==> src/rtl/pix_sched_pkg.sv <==
// Shared types and helpers for the pixel burst scheduler.
// Latency: n/a (types, constants and pure functions only).
// Backpressure: n/a.
package pix_sched_pkg;

  typedef enum logic [1:0] {
    ST_IDLE      = 2'd0,
    ST_ISSUE     = 2'd1,
    ST_WAIT_DONE = 2'd2
  } sched_state_t;

  typedef enum logic {
    GNT_RD = 1'b0,
    GNT_WR = 1'b1
  } grant_t;

  localparam int unsigned BYTES_PER_WORD = 4;

  // Command latched at grant time and held until the slave accepts it
  typedef struct packed {
    logic        write;
    logic [31:0] addr;
  } cmd_t;

  function automatic logic [31:0] burst_bytes(input int unsigned beats);
    return 32'(beats * BYTES_PER_WORD);
  endfunction

endpackage

==> src/rtl/pix_burst_scheduler_if.sv <==
// Burst command channel between the scheduler and the AXI master.
// Latency: n/a (wiring only).
// Backpressure: cmd_valid holds until cmd_ready; cmd_done closes each burst.
interface pix_burst_scheduler_if;
  logic        cmd_valid;
  logic        cmd_ready;
  logic        cmd_write;
  logic [31:0] cmd_addr;
  logic [7:0]  cmd_len;
  logic        cmd_done;

  modport master (
    output cmd_valid, cmd_write, cmd_addr, cmd_len,
    input  cmd_ready, cmd_done
  );

  modport slave (
    input  cmd_valid, cmd_write, cmd_addr, cmd_len,
    output cmd_ready, cmd_done
  );
endinterface

==> src/rtl/fb_pingpong_ctrl.sv <==
// Ping-pong frame buffer selection: writer/reader buffers, last complete frame, drop pulse.
// Latency: 1 cycle from an applied frame-start strobe to updated selects / frame_drop.
// Backpressure: none; strobes are applied by the caller only when their direction is idle.
module fb_pingpong_ctrl (
  input  logic clk,
  input  logic rst_n,
  input  logic wr_start,
  input  logic rd_start,
  input  logic wr_complete,
  output logic wr_buf_sel,
  output logic rd_buf_sel,
  output logic frame_valid,
  output logic frame_drop
);

  logic last_complete;
  logic frame_done;
  logic last_next;
  logic rd_next;

  // Write side resolves first so a simultaneous reader start picks up the fresh frame,
  // then the writer is pointed away from whatever the reader will be using.
  assign frame_done = wr_start && wr_complete;
  assign last_next  = frame_done ? wr_buf_sel : last_complete;
  assign rd_next    = rd_start ? last_next : rd_buf_sel;

  // Buffer ownership and frame status registers
  always_ff @(posedge clk or negedge rst_n) begin
    if (!rst_n) begin
      wr_buf_sel    <= 1'b0;
      rd_buf_sel    <= 1'b1;
      last_complete <= 1'b0;
      frame_valid   <= 1'b0;
      frame_drop    <= 1'b0;
    end else begin
      rd_buf_sel    <= rd_next;
      last_complete <= last_next;
      frame_drop    <= wr_start && !wr_complete;
      if (frame_done) begin
        wr_buf_sel  <= ~rd_next;
        frame_valid <= 1'b1;
      end
    end
  end

endmodule

==> src/rtl/pix_burst_scheduler.sv <==
// Arbitrates capture-drain writes and DSI-fill reads onto one burst command port.
// Latency: grant 1 cycle after eligibility; next grant 2 cycles after cmd_done.
// Backpressure: cmd_valid/addr held until cmd_ready; one burst in flight until cmd_done.
module pix_burst_scheduler
  import pix_sched_pkg::*;
#(
  parameter logic [31:0] FB0_BASE    = 32'h0000_0000,
  parameter logic [31:0] FB1_BASE    = 32'h0012_C000,
  parameter int unsigned FRAME_WORDS = 307200,
  parameter int unsigned BURST_LEN   = 16,
  parameter int unsigned LVL_W       = 10,
  parameter int unsigned WR_URGENT   = 768
) (
  input  logic             clk,
  input  logic             rst_n,
  input  logic             enable,
  input  logic [LVL_W-1:0] wr_level,
  input  logic             wr_frame_start,
  input  logic [LVL_W-1:0] rd_space,
  input  logic             rd_frame_start,
  pix_burst_scheduler_if.master cmd,
  output logic             wr_buf_sel,
  output logic             rd_buf_sel,
  output logic             frame_valid,
  output logic             frame_drop
);

  localparam logic [31:0] FRAME_BYTES = 32'(FRAME_WORDS * BYTES_PER_WORD);
  localparam logic [31:0] BURST_BYTES = burst_bytes(BURST_LEN);
  localparam logic [31:0] LAST_START  = FRAME_BYTES - BURST_BYTES;

  sched_state_t state;
  grant_t       last_grant;
  cmd_t         cmd_q;
  logic         cmd_valid_q;
  logic [31:0]  wr_off;
  logic [31:0]  rd_off;
  logic         wr_fs_pend;
  logic         rd_fs_pend;

  logic         wr_busy;
  logic         rd_busy;
  logic         wr_fs_apply;
  logic         rd_fs_apply;
  logic         wr_complete;
  logic         wr_elig;
  logic         rd_elig;
  logic         wr_urgent;
  logic         gnt_wr;
  logic         grant_go;
  logic [31:0]  gnt_addr;

  // Offsets stop at the frame end instead of wrapping into the next buffer
  function automatic logic [31:0] step_off(input logic [31:0] off);
    return (off >= LAST_START) ? FRAME_BYTES : off + BURST_BYTES;
  endfunction

  function automatic logic [31:0] buf_base(input logic sel);
    return sel ? FB1_BASE : FB0_BASE;
  endfunction

  assign wr_busy     = (state != ST_IDLE) && cmd_q.write;
  assign rd_busy     = (state != ST_IDLE) && !cmd_q.write;
  // A frame start touching the direction with a burst in flight waits until that burst closes
  assign wr_fs_apply = (wr_frame_start || wr_fs_pend) && !wr_busy;
  assign rd_fs_apply = (rd_frame_start || rd_fs_pend) && !rd_busy;
  assign wr_complete = (wr_off == FRAME_BYTES);

  assign wr_elig   = (32'(wr_level) >= 32'(BURST_LEN)) && (wr_off < FRAME_BYTES);
  assign rd_elig   = frame_valid && (32'(rd_space) >= 32'(BURST_LEN)) && (rd_off < FRAME_BYTES);
  assign wr_urgent = (32'(wr_level) >= 32'(WR_URGENT));

  // Grant selection: urgent write wins, otherwise alternate, lone requester always wins
  always_comb begin
    gnt_wr = 1'b0;
    if (wr_elig && wr_urgent) begin
      gnt_wr = 1'b1;
    end else if (wr_elig && rd_elig) begin
      gnt_wr = (last_grant == GNT_RD);
    end else begin
      gnt_wr = wr_elig;
    end
  end

  // Offsets and buffer selects move in a cycle with an applied frame start, so skip
  // arbitration for that one cycle rather than latch a stale address.
  assign grant_go = enable && (wr_elig || rd_elig) && !wr_fs_apply && !rd_fs_apply;
  assign gnt_addr = gnt_wr ? (buf_base(wr_buf_sel) + wr_off) : (buf_base(rd_buf_sel) + rd_off);

  // Command FSM with registered command outputs and burst offsets
  always_ff @(posedge clk or negedge rst_n) begin
    if (!rst_n) begin
      state       <= ST_IDLE;
      last_grant  <= GNT_RD;
      cmd_valid_q <= 1'b0;
      cmd_q.write <= 1'b0;
      cmd_q.addr  <= FB0_BASE;
      wr_off      <= '0;
      rd_off      <= '0;
    end else begin
      case (state)
        ST_IDLE: begin
          if (grant_go) begin
            cmd_valid_q <= 1'b1;
            cmd_q.write <= gnt_wr;
            cmd_q.addr  <= gnt_addr;
            last_grant  <= gnt_wr ? GNT_WR : GNT_RD;
            state       <= ST_ISSUE;
          end
        end
        ST_ISSUE: begin
          if (cmd.cmd_ready) begin
            cmd_valid_q <= 1'b0;
            state       <= ST_WAIT_DONE;
          end
        end
        ST_WAIT_DONE: begin
          if (cmd.cmd_done) begin
            if (cmd_q.write) wr_off <= step_off(wr_off);
            else             rd_off <= step_off(rd_off);
            state <= ST_IDLE;
          end
        end
        default: begin
          cmd_valid_q <= 1'b0;
          state       <= ST_IDLE;
        end
      endcase
      // Never collides with the increment above: apply requires that direction idle
      if (wr_fs_apply) wr_off <= '0;
      if (rd_fs_apply) rd_off <= '0;
    end
  end

  // Frame-start pulses seen while their direction is busy are remembered until it idles
  always_ff @(posedge clk or negedge rst_n) begin
    if (!rst_n) begin
      wr_fs_pend <= 1'b0;
      rd_fs_pend <= 1'b0;
    end else begin
      wr_fs_pend <= wr_busy ? (wr_fs_pend || wr_frame_start) : 1'b0;
      rd_fs_pend <= rd_busy ? (rd_fs_pend || rd_frame_start) : 1'b0;
    end
  end

  fb_pingpong_ctrl u_fb (
    .clk         (clk),
    .rst_n       (rst_n),
    .wr_start    (wr_fs_apply),
    .rd_start    (rd_fs_apply),
    .wr_complete (wr_complete),
    .wr_buf_sel  (wr_buf_sel),
    .rd_buf_sel  (rd_buf_sel),
    .frame_valid (frame_valid),
    .frame_drop  (frame_drop)
  );

  assign cmd.cmd_valid = cmd_valid_q;
  assign cmd.cmd_write = cmd_q.write;
  assign cmd.cmd_addr  = cmd_q.addr;
  assign cmd.cmd_len   = 8'(BURST_LEN - 1);

endmodule

==> src/flat_wrapper.sv <==
// flat-port wrapper written by rule: the top's interface ports become plain ports
module pix_burst_scheduler_flat import pix_sched_pkg::*;
#(
  parameter logic [31:0] FB0_BASE    = 32'h0000_0000,
  parameter logic [31:0] FB1_BASE    = 32'h0012_C000,
  parameter int unsigned FRAME_WORDS = 307200,
  parameter int unsigned BURST_LEN   = 16,
  parameter int unsigned LVL_W       = 10,
  parameter int unsigned WR_URGENT   = 768
)
  (clk, rst_n, enable, wr_level, wr_frame_start, rd_space, rd_frame_start, wr_buf_sel, rd_buf_sel, frame_valid, frame_drop, cmd_cmd_valid, cmd_cmd_write, cmd_cmd_addr, cmd_cmd_len, cmd_cmd_ready, cmd_cmd_done);
  pix_burst_scheduler_if cmd_i ();
  input  logic clk;
  input  logic rst_n;
  input  logic enable;
  input  logic [LVL_W-1:0] wr_level;
  input  logic wr_frame_start;
  input  logic [LVL_W-1:0] rd_space;
  input  logic rd_frame_start;
  output logic wr_buf_sel;
  output logic rd_buf_sel;
  output logic frame_valid;
  output logic frame_drop;
  output wire logic [$bits(cmd_i.cmd_valid)-1:0] cmd_cmd_valid;
  output wire logic [$bits(cmd_i.cmd_write)-1:0] cmd_cmd_write;
  output wire logic [$bits(cmd_i.cmd_addr)-1:0] cmd_cmd_addr;
  output wire logic [$bits(cmd_i.cmd_len)-1:0] cmd_cmd_len;
  input wire logic [$bits(cmd_i.cmd_ready)-1:0] cmd_cmd_ready;
  input wire logic [$bits(cmd_i.cmd_done)-1:0] cmd_cmd_done;
  assign cmd_cmd_valid = cmd_i.cmd_valid;
  assign cmd_cmd_write = cmd_i.cmd_write;
  assign cmd_cmd_addr = cmd_i.cmd_addr;
  assign cmd_cmd_len = cmd_i.cmd_len;
  assign cmd_i.cmd_ready = cmd_cmd_ready;
  assign cmd_i.cmd_done = cmd_cmd_done;
  pix_burst_scheduler #(.FB0_BASE(FB0_BASE), .FB1_BASE(FB1_BASE), .FRAME_WORDS(FRAME_WORDS), .BURST_LEN(BURST_LEN), .LVL_W(LVL_W), .WR_URGENT(WR_URGENT)) u_core (.clk(clk), .rst_n(rst_n), .enable(enable), .wr_level(wr_level), .wr_frame_start(wr_frame_start), .rd_space(rd_space), .rd_frame_start(rd_frame_start), .cmd(cmd_i), .wr_buf_sel(wr_buf_sel), .rd_buf_sel(rd_buf_sel), .frame_valid(frame_valid), .frame_drop(frame_drop));
endmodule
==> config.mk <==
export PLATFORM = ihp-sg13g2
export DESIGN_NAME = pix_burst_scheduler_flat
export DESIGN_NICKNAME = d
export VERILOG_FILES = /design/src/rtl/pix_sched_pkg.sv /design/src/rtl/pix_burst_scheduler_if.sv /design/src/rtl/fb_pingpong_ctrl.sv /design/src/rtl/pix_burst_scheduler.sv /design/src/flat_wrapper.sv
export SDC_FILE = /design/constraint.sdc
export NUM_CORES = 1
export LEC_CHECK = 0
export BUFFER_PORTS_ARGS = -buffer_cell sg13g2_buf_4
export CAP_MARGIN = 0
export CORE_ASPECT_RATIO = 1.4
export CORE_UTILIZATION = 27
export CTS_CLUSTER_SIZE = 7
export DETAILED_ROUTE_END_ITERATION = 8
export GPL_TIMING_DRIVEN = 0
export PLACE_DENSITY_LB_ADDON = 0.05
export SYNTH_ARGS = -nofsm -noshare
export SYNTH_HDL_FRONTEND = slang
export SYNTH_HIERARCHICAL = 1
export SYNTH_SLANG_ARGS = --single-unit
export TNS_END_PERCENT = 5
==> constraint.sdc <==
create_clock -name clk -period 2.9 [get_ports clk]
set_clock_uncertainty 0.15 [all_clocks]
set_input_delay 0.435 -clock clk [delete_from_list [all_inputs] [get_ports clk]]
set_output_delay 0.435 -clock clk [all_outputs]
set_load 0.1 [all_outputs]
==> run_results.csv, run 1 <==
group,metric,value,unit
yosys,yosysTopAreaCell,"dfrbpq_1",
routing,drt-total-wl,13900,um
clock_network,numCtsBuffers,17,
layout,area_delta_synth_final,26.1,%
layout,final_cell_mix,"dfrbpq_1 (62), buf_4 (47), buf_1 (39)",
routing,dr_wl_metal4,170,um
min_path,worst_hold_path_type,"flip-flop to flip-flop",
timing,tns,0,ps
yosys,synth.distinct_cells,36,
clock_network,clkLatencyLatePin,290,ps
timing,fanout_violations,1,
setup_path,r2r-end,"u_core/cmd.cmd_addr[17]",
yosys,syn_inst,382,
timing,max-slew-margin-rel,0.839,
grt,overflow,0,
power_and_ir_drop,ir_worst_vdd,4240,uV
grt,antenna_found_initial,0,
yosys,synth.area.top_cells,"dfrbpq_1 (48%), mux2_1 (7.1%), o21ai_1 (4.4%), nor2_1 (3.5%), xnor2_1 (3.4%)",
grt,grt_pass1_vias,3048,
clock_network,path_clk_slew,30,ps
grt,grt_pass1_wl,21500,um
routing,wl_metal3,6190,um
yosys,synth.top_cell.area_share,0.475,
routing,metal2_length,7510,um
power_and_ir_drop,p_per_area,334,nW/um^2
floorplanning,ios,73,
yosys,netlist_area,6390,um^2
routing,dr.pass1.iters,5,
yosys,ys_warn_count,5,
timing,setup_viol,0,
clock_network,cts_root_buf,"buf_8",
timing,worst_pin_slew,403,ps
floorplanning,start_util,0.278,
routing,drtIter0Drc,181,
timing,fin_ws,932,ps
clock_network,postCtsHoldBufs,0,
clock_network,cts_resized,0,
floorplanning,dieArea,35800,um^2
timing,rsz0062_at_grt,"false",
clock_network,cts.htree.levels,4,
layout,antenna_cells,0,
clock_network,postCtsSetupRepairBufs,0,
yosys,ys_seq_area_frac,0.475,
timing,clock.fmax,508,MHz
routing,ant_nets,0,
power_and_ir_drop,p_leak,980,nW
run_status,violations,"max-fanout violations",
setup_path,regToRegStartpoint,"u_core/wr_off[15]",
routing,vias_per_cell,5.96,
clock_network,clock_sinks,62,
timing,hold_violations,0,
timing,slew_violations,0,
grt,track_usage,0.0548,
min_path,hold_path_end,"u_core/cmd.cmd_addr[24]",
yosys,syn_area_per_cell,16.7,um^2
run_status,status,"finished, violations left",
placed_design,port_buffers,45,
routing,vias,2866,
floorplanning,tap_cells,0,
layout,drive_gt1_frac,0.168,
setup_path,cp.required,2930,ps
setup_path,r2r_cells,11,
placed_design,hpwlAfterDp,10800,um
min_path,hp-start,"u_core/cmd.cmd_addr[24]",
timing,post-route-min-period,1970,ps
grt,grt_max_degree,17,
yosys,synth_seq_cells,62,
routing,wire_per_inst,28.8,um
clock_network,cts_max_path_buffers,2,
floorplanning,core_area,23000,um^2
routing,drc,0,
layout,final_nets,508,
power_and_ir_drop,fin_total_pwr,2.69,mW
floorplanning,die_h,217,um
clock_network,tritoncts,"done",
min_path,whs_path_depth,1,
setup_path,cp_max_fo,8,
timing,fin_crit_sh,0.679,
setup_path,ff2ff_setup_slack,930,ps
setup_path,start_kind,"flip-flop",
placed_design,place.gp.congestion,0.520,
job,maxCapViolations,0,
layout,mostFrequentLayoutCell,"dfrbpq_1",
setup_path,endpoint_kind,"flip-flop",
setup_path,crit_type,"flip-flop to flip-flop",
floorplanning,num_rows,47,
setup_path,cp.arrival,1990,ps
placed_design,pre_cts_ws,915,ps
setup_path,crit_path_start,"u_core/wr_off[15]",
floorplanning,die_w,165,um
sequential cells by signal, indices dropped and copies added, names as in the netlist:
register / cells
u_core/u_fb/frame_drop: 1
u_core/rd_fs_pend: 1
u_core/state: 2
u_core/wr_off: 15
u_core/last_grant: 1
u_core/u_fb/wr_buf_sel: 1
u_core/u_fb/last_complete: 1
u_core/rd_off: 15
u_core/u_fb/rd_buf_sel: 1
u_core/wr_fs_pend: 1
u_core/u_fb/frame_valid: 1
u_core/cmd.cmd_addr: 21
u_core/cmd.cmd_valid: 1
through the flow:
stage               hold slack (ps)  cell area, um^2   util  instances
floorplan                       131             6520      -        399
global placement                118             7170  0.311        444
detailed placement              120             7300  0.317        462
CTS                             129             8060  0.350        481
global route                    136             8060  0.350        481
finish                          125             8060  0.350        481
critical path: stages (launching register included):
cell	delay, ps
dfrbpq_1	170
buf_2	70
buf_1	150
nand3_1	110
nor3_1	220
nand3b_1	140
a21o_1	100
buf_8	100
buf_16	70
buf_1	200
mux2_1	240
mux2_1	120
synth_stat cells:
library cell,n
dfrbpq_1,62
nor2_1,31
o21ai_1,31
nand2_1,26
inv_1,25
mux2_1,25
buf_1,21
a21oi_1,18
xnor2_1,15
xor2_1,14
a21o_1,13
nand3_1,13
nor3_1,12
nor2b_1,9
nand4_1,8
mux2_2,7
nand2b_1,7
and2_1,6
nor4_1,6
and3_1,5
or2_1,5
buf_2,3
nand3b_1,3
a22oi_1,2
and4_1,2
buf_4,2
buf_8,2
a21oi_2,1
a221oi_1,1
buf_16,1
nand2_2,1
nor3_2,1
nor4_2,1
or3_1,1
tiehi,1
tielo,1
kinds of logic (layout without fill, tap and decap cells):
kind of cell,count (synthesis),count (layout),synth area share
muxes,32,32,0.0928
AOI/OAI and AO/OA,66,66,0.103
DFF,62,62,0.475
other,2,19,0.00227
and+or+nand+nor,137,137,0.192
xor gates and xnor gates,29,29,0.0658
buffers and inverters,54,136,0.0684
layer usage:
layer	vias up	track usage	share of wire
Metal1	1518	-	-
Metal2	1301	0.135	0.54
Metal3	45	0.0883	0.45
Metal4	2	0	0.012
Metal5	-	0	0.00022
final cells by class:
cell class	instances	area, um^2
fill	1517	15000
sequential	62	3040
multi-input combinational	264	2900
timing repair buffer	63	784
clock buffer	17	749
buffer	29	301
tie	19	138
inverter	25	136
clock inverter	2	10.9
how the worst max path moves through the flow:
stage / cells after the start / to / slack, ps
after global routing: 8 / u_core/cmd.cmd_addr[19] / 810
after CTS: 8 / u_core/cmd.cmd_addr[14] / 930
after detailed placement: 8 / u_core/cmd.cmd_addr[17] / 910
after global placement: 8 / u_core/wr_off[18] / 970
after floorplan: 8 / u_core/cmd.cmd_addr[14] / 1260
final: 11 / u_core/cmd.cmd_addr[17] / 930
power by group:
group	internal, mW	total, mW	switching, mW
sequential	1.21	1.22	0.0183
clock	0.826	1.15	0.325
combinational	0.0876	0.318	0.231
Note: power is estimated with default switching activity, not from simulation.
==> run 2: changes to the inputs <==
- clock period: 2.9 -> 1.9 ns (I/O delays scaled with it)
==> run_results.csv, run 2 (synthesized netlist as in run 1, its figures left out) <==
group,metric,value,unit
setup_path,crit_chain,"or2_1 > o21ai_1 > nand3b_1 > a21o_1 > buf_8 > buf_16 > buf_2 > mux2_1 > mux2_1",
placed_design,port_buffers,45,
grt,track_usage,0.0549,
floorplanning,ios,73,
timing,post-route-min-period,1780,ps
routing,wire_per_inst,28.7,um
placed_design,pre_cts_ws,-77.0,ps
routing,routed.top_layer,"Metal4",
layout,final_nets,512,
routing,dr.pass1.iters,4,
setup_path,ff2ff_setup_slack,120,ps
layout,antenna_cells,0,
grt,grt_pass1_wl,21500,um
clock_network,clock_sinks,62,
power_and_ir_drop,power.internal,3.24,mW
power_and_ir_drop,ir_worst_vdd,8460,uV
clock_network,cts_max_path_buffers,2,
timing,fanout_violations,1,
timing,max-slew-margin-rel,0.847,
routing,drc,0,
layout,instances_no_fill,485,
timing,fin_ws,118,ps
power_and_ir_drop,p_leak,976,nW
layout,mostFrequentLayoutCell,"dfrbpq_1",
setup_path,cp.required,1930,ps
floorplanning,die_h,217,um
setup_path,r2r-end,"u_core/cmd.cmd_addr[17]",
setup_path,endpoint_kind,"flip-flop",
setup_path,cp_top_family,"compound AO/OA/AOI/OAI gates",
clock_network,numCtsBuffers,17,
setup_path,r2r_cells,9,
layout,area_delta_synth_final,27.3,%
timing,tns,0,ps
setup_path,max_stage_delay,230,ps
power_and_ir_drop,pwr-share-comb,0.119,
grt,overflow,0,
grt,grt_max_degree,17,
layout,multi_input_area,2920,um^2
min_path,worst_hold_path_type,"input port to flip-flop",
floorplanning,tap_cells,0,
timing,clock.fmax,561,MHz
job,maxCapViolations,0,
placed_design,dp.cells,462,
timing,setup_viol,0,
power_and_ir_drop,p_per_area,506,nW/um^2
routing,drtIter0Drc,180,
setup_path,crit_buf_inv,3,
layout,regArea,3040,um^2
placed_design,place.gp.congestion,0.520,
run_status,status,"finished, violations left",
setup_path,start_kind,"flip-flop",
layout,drive_gt1_frac,0.190,
clock_network,path_clk_slew,30,ps
routing,vias,2871,
layout,final_cell_mix,"dfrbpq_1 (61), buf_4 (49), buf_1 (35)",
placed_design,place_area,7300,um^2
routing,wl_metal3,6210,um
timing,fin_crit_sh,0.938,
power_and_ir_drop,fin_total_pwr,4.12,mW
floorplanning,start_util,0.278,
min_path,hp-start,"cmd_cmd_ready",
routing,vias_per_cell,5.92,
timing,hold_violations,0,
layout,fill_cells,1513,
grt,grt_pass1_vias,3056,
floorplanning,die_w,165,um
setup_path,crit_slowest_cell,"dfrbpq_1",
routing,drt-total-wl,13900,um
power_and_ir_drop,p_sw,0.877,mW
floorplanning,dieArea,35800,um^2
routing,ant_nets,0,
clock_network,clkLatencyLatePin,290,ps
timing,rsz0062_at_grt,"true",
power_and_ir_drop,pwr-share-seq,0.454,
layout,design_area,8140,um^2
layout,largest_reg_flops,21,
clock_network,tritoncts,"done",
routing,dr_wl_metal4,244,um
timing,slew_violations,0,
setup_path,cp.arrival,1810,ps
min_path,hold_path_end,"u_core/state[1]",
placed_design,hpwlAfterDp,10800,um
layout,fin_util,0.353,
routing,metal2_length,7480,um
floorplanning,num_rows,47,
clock_network,cts.htree.levels,4,
floorplanning,core_area,23000,um^2
setup_path,regToRegStartpoint,"u_core/wr_off[18]",
setup_path,cpMostUsedCell,"mux2_1",
setup_path,crit_type,"flip-flop to flip-flop",
power_and_ir_drop,sw_frac_of_total,0.213,
timing,holdWs,31.7,ps
setup_path,cp_max_fo,8,
run_status,violations,"max-fanout violations",
min_path,whs_path_depth,3,
grt,antenna_found_initial,0,
clock_network,cts_root_buf,"buf_8",
power_and_ir_drop,clkPwrFrac,0.427,
timing,worst_pin_slew,383,ps
[run 2: layer usage]
layer	vias to the layer above	global-route usage
Metal5	-	0
Metal4	0	0
Metal3	41	0.0885
Metal2	1308	0.135
Metal1	1522	-
[run 2: worst min-delay path, stage by stage]
cell	delay, ps
buf_4	60
nand3b_1	40
o21ai_1	50
[run 2: worst max-delay path by stage]
stage / from / end / slack, ps / cells past startpoint
floorplan: u_core/last_grant / u_core/cmd.cmd_addr[14] / 260 / 8
global placement: cmd_cmd_done / u_core/wr_off[18] / 120 / 8
detailed placement: u_core/wr_off[15] / u_core/cmd.cmd_addr[17] / -80 / 11
CTS: cmd_cmd_done / u_core/wr_off[19] / 20 / 10
global route: u_core/wr_off[8] / u_core/wr_off[8] / -10 / 7
finish: u_core/wr_off[18] / u_core/cmd.cmd_addr[17] / 120 / 9
[run 2: power groups by stage]
| stage | logic [mW] | registers (mW) | clock network [mW] |
|---|---|---|---|
| floorplan | 0.204 | 2.02 | 0 |
| global placement | 0.482 | 1.88 | 0 |
| detailed placement | 0.490 | 1.88 | 0 |
| CTS | 0.493 | 1.87 | 1.79 |
| global route | 0.524 | 1.87 | 1.85 |
| finish | 0.490 | 1.87 | 1.76 |
[run 2: timing repair]
| action | 4_1_cts | 5_1_grt |
|---|---|---|
| endpoints found under the hold margin | 1 | 0 |
| setup endpoints to repair | 9 | 26 |
| setup buffers | 0 | 3 |
| hold buffers | 1 | 0 |
| cloned | 0 | 0 |
| pin swaps | 0 | 5 |
| resized for setup | 2 | 9 |
[run 2: final cells by class]
cell class	instances	area share
clock buffers	17	0.0921
tie cells	19	0.0169
inverters	25	0.0167
plain buffers	29	0.0370
clock inverters	2	0.00134
repair buffers	67	0.104
multi-input cells	264	0.359
flip-flops and latches	62	0.373
==> run 3: changes to the inputs <==
- CELL_PAD_IN_SITES_DETAIL_PLACEMENT: default -> 0
- CELL_PAD_IN_SITES_GLOBAL_PLACEMENT: default -> 2
- clock period: 1.9 -> 1.75 ns (I/O delays scaled with it)
==> run_results.csv, run 3 (synthesized netlist as in run 1, its figures left out) <==
group,metric,value,unit
run_status,status,"finished, violations left",
run_status,violations,"max-fanout violations",
grt,track_usage,0.0561,
setup_path,crit_slowest_cell,"dfrbpq_2",
clock_network,tritoncts,"done",
layout,largest_reg_flops,21,
routing,dr.pass1.iters,4,
timing,fin_crit_sh,0.968,
power_and_ir_drop,fin_total_pwr,4.48,mW
timing,slew_violations,0,
layout,final_nets,517,
clock_network,clock_sinks,62,
floorplanning,ios,73,
placed_design,port_buffers,45,
setup_path,max_stage_delay,210,ps
routing,vias,2840,
clock_network,cts_root_buf,"buf_8",
timing,worst_pin_slew,359,ps
floorplanning,dieArea,35800,um^2
floorplanning,core_area,23000,um^2
power_and_ir_drop,ir_worst_vdd,4280,uV
timing,tns,0,ps
min_path,worst_hold_path_type,"input port to flip-flop",
setup_path,start_kind,"flip-flop",
setup_path,crit_type,"flip-flop to flip-flop",
placed_design,hpwlAfterDp,11200,um
floorplanning,tap_cells,0,
timing,holdWs,49.9,ps
setup_path,cp.arrival,1720,ps
layout,antenna_cells,0,
timing,rsz0062_at_grt,"true",
placed_design,dp.cells,463,
setup_path,cp_max_fo,8,
placed_design,place.gp.congestion,0.494,
layout,drive_gt1_frac,0.204,
grt,grt_max_degree,17,
timing,setup_viol,0,
timing,hold_violations,0,
floorplanning,num_rows,47,
layout,mostFrequentLayoutCell,"dfrbpq_1",
floorplanning,start_util,0.278,
setup_path,cp.required,1780,ps
layout,final_cell_mix,"dfrbpq_1 (56), buf_4 (51), buf_1 (37)",
setup_path,crit_buf_inv,4,
clock_network,cts_max_path_buffers,2,
job,maxCapViolations,0,
layout,area_delta_synth_final,29.0,%
timing,post-route-min-period,1690,ps
setup_path,endpoint_kind,"flip-flop",
setup_path,cp_top_family,"buffers and inverters",
routing,drtIter0Drc,155,
timing,fanout_violations,1,
grt,antenna_found_initial,0,
floorplanning,die_h,217,um
routing,vias_per_cell,5.80,
timing,max-slew-margin-rel,0.857,
clock_network,cts.htree.levels,4,
clock_network,path_clk_slew,30,ps
grt,grt_pass1_vias,3054,
grt,overflow,0,
power_and_ir_drop,p_per_area,543,nW/um^2
layout,instances_no_fill,490,
clock_network,numCtsBuffers,17,
timing,clock.fmax,590,MHz
routing,drc,0,
grt,grt_pass1_wl,21700,um
setup_path,crit_chain,"or2_1 > o21ai_1 > buf_2 > nand3b_1 > a21o_1 > buf_8 > buf_16 > buf_16 > mux2_1 > mux2_1",
power_and_ir_drop,p_leak,978,nW
routing,ant_nets,0,
clock_network,clkLatencyLatePin,300,ps
floorplanning,die_w,165,um
routing,drt-total-wl,14500,um
routing,wire_per_inst,29.7,um
## run 3: cell types whose count changed in the layout (fill, tap and decap cells not counted), moves of 2 or more
cell	before	now
dfrbpq_1	61	56
buf_4	49	51
dfrbpq_2	1	6
buf_1	35	37
## run 3: through the flow
| stage | instance area (um^2) | setup WS (ps) | utilization |
|---|---|---|---|
| after floorplan | 6520 | 106 | - |
| after global routing | 8250 | -43.9 | 0.358 |
| after CTS | 8170 | -13.1 | 0.355 |
| final | 8250 | 56.0 | 0.358 |
| after global placement | 7170 | -66.5 | 0.311 |
| after detailed placement | 7310 | -331 | 0.317 |
## run 3: worst paths after layout
check                                        start                       to  slack, ps  cells past startpoint
max                              u_core/wr_off[18]  u_core/cmd.cmd_addr[14]         60                     10
min                                 wr_frame_start        u_core/wr_fs_pend         50                      3
max reg2reg                      u_core/wr_off[18]  u_core/cmd.cmd_addr[14]         60                     10
min reg2reg                u_core/cmd.cmd_addr[24]  u_core/cmd.cmd_addr[24]        130                      1
max in group asynchronous                    rst_n   u_core/cmd.cmd_addr[6]        680                      4
min in group asynchronous                    rst_n        u_core/wr_off[11]        170                      2
## run 3: worst min-delay path: cells and delay by family
kind                   cells  cell delay [ps]
buffers and inverters      1               60
and+or+nand+nor            2              100
## run 3: report_power, final
| part | switching (mW) | internal, mW |
|---|---|---|
| sequential | 0.0318 | 2.00 |
| clock | 0.538 | 1.37 |
| combinational | 0.385 | 0.159 |
## run 3: metal layers
metal	wire length (um)	up-vias	track usage	part of all wire
Metal1	-	1533	-	-
Metal2	8090	1298	0.139	0.56
Metal3	6430	9	0.0891	0.44
Metal4	21	0	0	0.0014
Metal5	0	-	0	0
## run 3: final cells by class
type	instances	area, um^2
inverters	25	136
multi-input cells	264	2920
tie cells	19	138
repair buffers	72	942
clock inverters	2	10.9
flip-flops and latches	62	3050
clock buffers	17	749
plain buffers	29	301
fillers	1475	14800
## run 3: repair_timing
| item | 4_1_cts | 5_1_grt |
|---|---|---|
| pin swaps | 6 | 7 |
| gates resized for setup | 10 | 12 |
| hold endpoints to repair | 1 | 0 |
| hold buffers | 2 | 0 |
| setup buffers | 4 | 2 |
| endpoints found under the setup margin | 29 | 29 |
